`src/rtl/alu_op_sequencer.sv`:
```
// alu_op_sequencer: drives a shared combinational ALU as a multi-cycle unit.
// One request is accepted per handshake. Operands and opcode are registered
// toward the ALU. After an opcode-dependent settle time the ALU result is
// captured and offered on a response handshake. Illegal opcodes and divide
// by zero skip the ALU and respond at once with an error flag.
module alu_op_sequencer #(
  parameter int FAST_CYCLES   = 1,  // settle cycles for single-cycle ops, >= 1
  parameter int MULDIV_CYCLES = 4,  // settle cycles for MUL and DIV, >= 1
  parameter int CNT_W         = 3   // settle counter width
) (
  input  logic        clock,
  input  logic        clear,

  // request port
  input  logic        req_valid,
  output logic        req_ready,
  input  logic [4:0]  req_opcode,
  input  logic [31:0] req_a,
  input  logic [31:0] req_b,

  // ALU interface
  output logic [31:0] alu_a,
  output logic [31:0] alu_b,
  output logic [4:0]  alu_opcode,
  input  logic [31:0] alu_zhigh,
  input  logic [31:0] alu_zlow,

  // response port
  output logic        rsp_valid,
  input  logic        rsp_ready,
  output logic [31:0] rsp_zhigh,
  output logic [31:0] rsp_zlow,
  output logic        rsp_err,

  output logic        busy
);

  // Opcode map boundaries and the two slow operations.
  localparam logic [4:0] OP_FIRST = 5'b00011;  // ADD
  localparam logic [4:0] OP_LAST  = 5'b10010;  // NOT
  localparam logic [4:0] OP_MUL   = 5'b01111;
  localparam logic [4:0] OP_DIV   = 5'b10000;

  // The counter is loaded with L-1 so it reaches zero on the last settle edge.
  localparam logic [CNT_W-1:0] FAST_LOAD   = CNT_W'(FAST_CYCLES - 1);
  localparam logic [CNT_W-1:0] MULDIV_LOAD = CNT_W'(MULDIV_CYCLES - 1);

  typedef enum logic [1:0] {
    S_IDLE,
    S_EXEC,
    S_RESP
  } state_t;

  state_t           state;
  state_t           state_next;
  logic [CNT_W-1:0] settle_cnt;

  logic             accept;
  logic             op_legal;
  logic             op_slow;
  logic             div_by_zero;
  logic             req_err;
  logic             settle_done;
  logic             rsp_done;
  logic [CNT_W-1:0] settle_load;

  // Request decode: legality, divide-by-zero and settle length.
  always_comb begin
    op_legal    = (req_opcode >= OP_FIRST) && (req_opcode <= OP_LAST);
    op_slow     = (req_opcode == OP_MUL) || (req_opcode == OP_DIV);
    div_by_zero = (req_opcode == OP_DIV) && (req_b == 32'd0);
    req_err     = !op_legal || div_by_zero;
    settle_load = op_slow ? MULDIV_LOAD : FAST_LOAD;
  end

  assign accept      = req_valid && (state == S_IDLE);
  assign settle_done = (state == S_EXEC) && (settle_cnt == '0);
  assign rsp_done    = (state == S_RESP) && rsp_ready;

  // Handshake and status outputs decode straight from the state.
  assign req_ready = (state == S_IDLE);
  assign rsp_valid = (state == S_RESP);
  assign busy      = (state != S_IDLE);

  // State register.
  // NOTE: sequential state is written with non-blocking assignments so every
  // flop samples pre-edge values, independent of block evaluation order.
  always_ff @(posedge clock or negedge clear) begin
    if (!clear) begin
      state <= S_IDLE;
    end else begin
      state <= state_next;
    end
  end

  // Next-state logic.
  // NOTE: the default assignment ahead of the case keeps every path driven,
  // so no latch is inferred for state_next.
  always_comb begin
    state_next = state;
    unique case (state)
      S_IDLE: begin
        if (accept) begin
          state_next = req_err ? S_RESP : S_EXEC;
        end
      end
      S_EXEC: begin
        if (settle_done) begin
          state_next = S_RESP;
        end
      end
      S_RESP: begin
        if (rsp_done) begin
          state_next = S_IDLE;
        end
      end
      default: state_next = S_IDLE;
    endcase
  end

  // ALU operand and opcode registers; loaded only on accept, so they stay
  // stable through EXEC and RESP regardless of what the requester drives.
  // NOTE: these datapath registers are reset deliberately: their reset value
  // is visible on the ALU port and an abort must leave them at zero.
  always_ff @(posedge clock or negedge clear) begin
    if (!clear) begin
      alu_a      <= '0;
      alu_b      <= '0;
      alu_opcode <= '0;
    end else if (accept) begin
      alu_a      <= req_a;
      alu_b      <= req_b;
      alu_opcode <= req_opcode;
    end
  end

  // Settle counter: loaded on a legal accept, counts down during EXEC.
  always_ff @(posedge clock or negedge clear) begin
    if (!clear) begin
      settle_cnt <= '0;
    end else if (accept && !req_err) begin
      settle_cnt <= settle_load;
    end else if ((state == S_EXEC) && !settle_done) begin
      settle_cnt <= settle_cnt - 1'b1;
    end
  end

  // Result registers: zeros plus error on a rejected request, the ALU result
  // unmodified once it has settled; held for the whole of RESP.
  always_ff @(posedge clock or negedge clear) begin
    if (!clear) begin
      rsp_zhigh <= '0;
      rsp_zlow  <= '0;
      rsp_err   <= 1'b0;
    end else if (accept && req_err) begin
      rsp_zhigh <= '0;
      rsp_zlow  <= '0;
      rsp_err   <= 1'b1;
    end else if (settle_done) begin
      rsp_zhigh <= alu_zhigh;
      rsp_zlow  <= alu_zlow;
      rsp_err   <= 1'b0;
    end
  end

endmodule
```
`config.mk`:
```
export PLATFORM = asap7
export DESIGN_NAME = alu_op_sequencer
export DESIGN_NICKNAME = d
export VERILOG_FILES = /design/src/rtl/alu_op_sequencer.sv
export SDC_FILE = /design/constraint.sdc
export NUM_CORES = 1
export LEC_CHECK = 0
export BUFFER_PORTS_ARGS = -buffer_cell BUFx2_ASAP7_75t_R
export CAP_MARGIN = 20
export CORE_UTILIZATION = 55
export CORNER = BC
export CTS_CLUSTER_DIAMETER = 5
export DETAILED_ROUTE_END_ITERATION = 6
export PLACE_DENSITY = 0.93
export SLEW_MARGIN = 30
export SYNTH_ARGS = -nofsm -noshare
export SYNTH_HDL_FRONTEND = slang
export SYNTH_SLANG_ARGS = --single-unit
```
`constraint.sdc`:
```
# times in ps, capacitances in fF
create_clock -name clock -period 550 [get_ports clock]
set_clock_uncertainty 5 [all_clocks]
set_input_delay 82.5 -clock clock [delete_from_list [all_inputs] [get_ports clock]]
set_output_delay 82.5 -clock clock [all_outputs]
set_load 1 [all_outputs]
```
==> impl_metrics.py <==
metrics = {
    "outcome": {
        "status": "complete, no violations",
    },
    "timing": {
        "fmax_mhz": 3430,
        "fin_crit_sh": 0.530,
        "setup_viol": 0,
        "worst_pin_slew_ps": 204,
        "final_max_slew_viol_count": 0,
        "worst_slack_ps": 258,
        "slew_headroom": 0.363,
        "hold_viol": 0,
        "min_period_ps": 292,
        "finalSetupTns_ps": 0,
        "rsz0062_at_grt": "no",
    },
    "clock_tree": {
        "root_buffer": "BUFx4",
        "cts_tree": "done",
        "numCtsBuffers": 17,
        "clk_pin_slew_ps": 11,
        "htree_levels": 4,
        "post-cts-setup-buffers": 0,
        "clk_path_buf_depth": 2,
        "cts_resized": 0,
        "cts_sinks": 139,
        "insertion_delay_ps": 60,
        "hold_buffers": 0,
    },
    "detailed_routing": {
        "ant_nets": 0,
        "dr_wl_m4_um": 415,
        "wl_m3_um": 937,
        "drtIter0Drc": 188,
        "vias": 7406,
        "wl_m2_um": 678,
        "vias_per_cell": 6.19,
        "wire_per_inst_um": 1.80,
        "drc": 0,
        "first_pass_iters": 3,
        "wl_um": 2160,
    },
    "finish": {
        "area.growth.synth_to_final_pct": 33.6,
        "final_nets": 1225,
        "multi_input_area_um2": 34.0,
        "antenna_cells": 0,
        "drive_gt1_frac": 0.414,
        "regArea_um2": 52.7,
        "utilization": 0.754,
        "nFillCells": 781,
    },
    "setup_path": {
        "crit_arrival_ps": 332,
        "cp_data_required_time_ps": 591,
        "cp_max_fo": 73,
        "crit_path_start_kind": "flip-flop",
        "critPathSlowestCell": "NAND2x2",
        "worstSetupPathType": "flip-flop to flip-flop",
        "max_stage_delay_ps": 66,
        "cp-end-kind": "flip-flop",
        "cp_cell_sequence": "AND2x2 -> NAND2x2 -> BUFx6f -> OR4x1 -> OA21x2",
    },
    "placement": {
        "dp_slack_ps": 221,
        "portBuffers": 273,
        "routabilityCongestion": 0.592,
        "dp_hpwl_um": 1600,
    },
    "synth": {
        "synth_seq_cells": 139,
        "synthTopCellsByCount": "143 x INVx1, 139 x DFFASRHQNx1, 134 x AO21x1",
        "ys_dominant_reg_cell": "DFFASRHQNx1",
        "synth_comb_area_leader": "compound AO/OA/AOI/OAI gates",
        "yosysWarnings": 1,
        "synth_fa_ha_area_frac": 0,
        "synth_cells": 693,
        "synth_top_area_share": 0.547,
        "synth.area.top_cells": "DFFASRHQNx1 55%, AO21x1 12%, OA21x2 7.1%, INVx1 6.5%, AND2x2 6.4%",
        "syn-cell-area_um2": 96.3,
        "async_flop_share": 1.00,
        "synthDistinctLibCells": 25,
        "yosysTopAreaCell": "DFFASRHQNx1",
        "synth_seq_area_share": 0.547,
        "yosys.area_share.simple": 0.147,
        "yosysMostFrequentCell": "INVx1",
        "syn_avg_cell_area_um2": 0.139,
        "synth_compound_area_frac": 0.201,
        "synth_xor_area_frac": 0.00333,
    },
    "power": {
        "p_total_mw": 1.94,
        "cellPowerDensity_nw_per_um2": 15000,
        "power_leakage_nw": 62.7,
        "ir_worst_vdd_mv": 3.96,
    },
    "floorplan": {
        "die-area_um2": 232,
        "die_h_um": 15.2,
        "core_area_um2": 171,
        "pin_count": 274,
        "dieWidth_um": 15.2,
        "start_util": 0.564,
        "rows": 48,
    },
    "global_route": {
        "grt_max_degree": 109,
        "grt_pass1_wl_um": 3360,
        "grt.total_usage": 0.113,
        "grt-ovfl-total": 0,
        "grt_pass1_vias": 6937,
    },
    "min_path": {
        "hp-class": "input port to asynchronous set/reset pin",
    },
    "run": {
        "cap_violations": 0,
    },
}
path summary, 6_finish.rpt:
kind / end / startpoint / slack (ps) / cells after the start
max in group asynchronous: state[0] / clear / 409 / 3
hold reg to reg: rsp_err / rsp_err / 36 / 1
setup reg to reg: settle_cnt[0] / state[1] / 258 / 5
setup / recovery: settle_cnt[0] / state[1] / 258 / 5
min in group clock: rsp_err / rsp_err / 36 / 1
hold / removal: rsp_zhigh[4] / clear / 23 / 1
logic make-up (layout without fill, tap and decap cells):
| family | after synthesis | in the layout |
|---|---|---|
| AOI/OAI and AO/OA | 207 | 207 |
| xor gates and xnor gates | 2 | 2 |
| buffers and inverters | 186 | 455 |
| DFF | 139 | 139 |
| other | 1 | 139 |
| and+or+nand+nor | 158 | 158 |
per-stage QoR:
| stage | cells | instance area (um^2) | hold WS [ps] |
|---|---|---|---|
| floorplan | 831 | 102 | 32.6 |
| global placement | 1161 | 122 | 34.1 |
| detailed placement | 1163 | 123 | 34.5 |
| CTS | 1194 | 128 | 24.5 |
| global route | 1196 | 129 | 22.0 |
| finish | 1196 | 129 | 22.9 |
metal layers:
layer | track usage | up-vias | share of wire
M7 | 0 | - | 0
M6 | 0 | 0 | 0
M5 | 0.0456 | 2 | 0.058
M4 | 0.0661 | 140 | 0.19
M3 | 0.203 | 644 | 0.43
M2 | 0.248 | 3815 | 0.31
M1 | - | 2805 | -
layout make-up:
type,count,share of cell area
clock inverter,8,0.00533
tap,96,0.0218
multi-input combinational,367,0.264
timing repair buffer,281,0.168
clock buffer,23,0.0348
sequential,139,0.410
tie,139,0.0473
inverter,143,0.0486
state kept, by name (all words and copies together) (netlist names):
register,flops
alu_a,32
alu_b,32
rsp_zhigh,32
rsp_zlow,32
alu_opcode,5
settle_cnt,3
state,2
rsp_err,1
report_power, final:
group / internal [mW] / total [mW] / switching [mW]
Sequential: 0.593 / 0.682 / 0.0892
Combinational: 0.476 / 0.868 / 0.392
Clock: 0.232 / 0.386 / 0.154
layout by cell type (no fill, tap or decap), drive strengths merged:
cell,instances
OR4,8
DFFASRHQN,139
TIEHI,139
XNOR2,1
NOR3,1
OAI22,1
NOR2,65
AO221,1
AND4,1
AND2,71
XOR2,1
AND3,5
OA21,67
OR3,2
OA211,1
AND5,1
NAND2,1
OR5,3
INV,151
AO32,1
AOI211,1
BUF,304
OAI21,1
AO21,134
critical path, delay by kind of cell (launching register included):
| kind | cells | cell delay (ps) |
|---|---|---|
| AND/OR/NAND/NOR | 3 | 118 |
| flip-flops | 1 | 58 |
| buffers and inverters | 1 | 40 |
| AO/OA/AOI/OAI | 1 | 17 |
No activity file was read; power rests on OpenSTA's default activity.
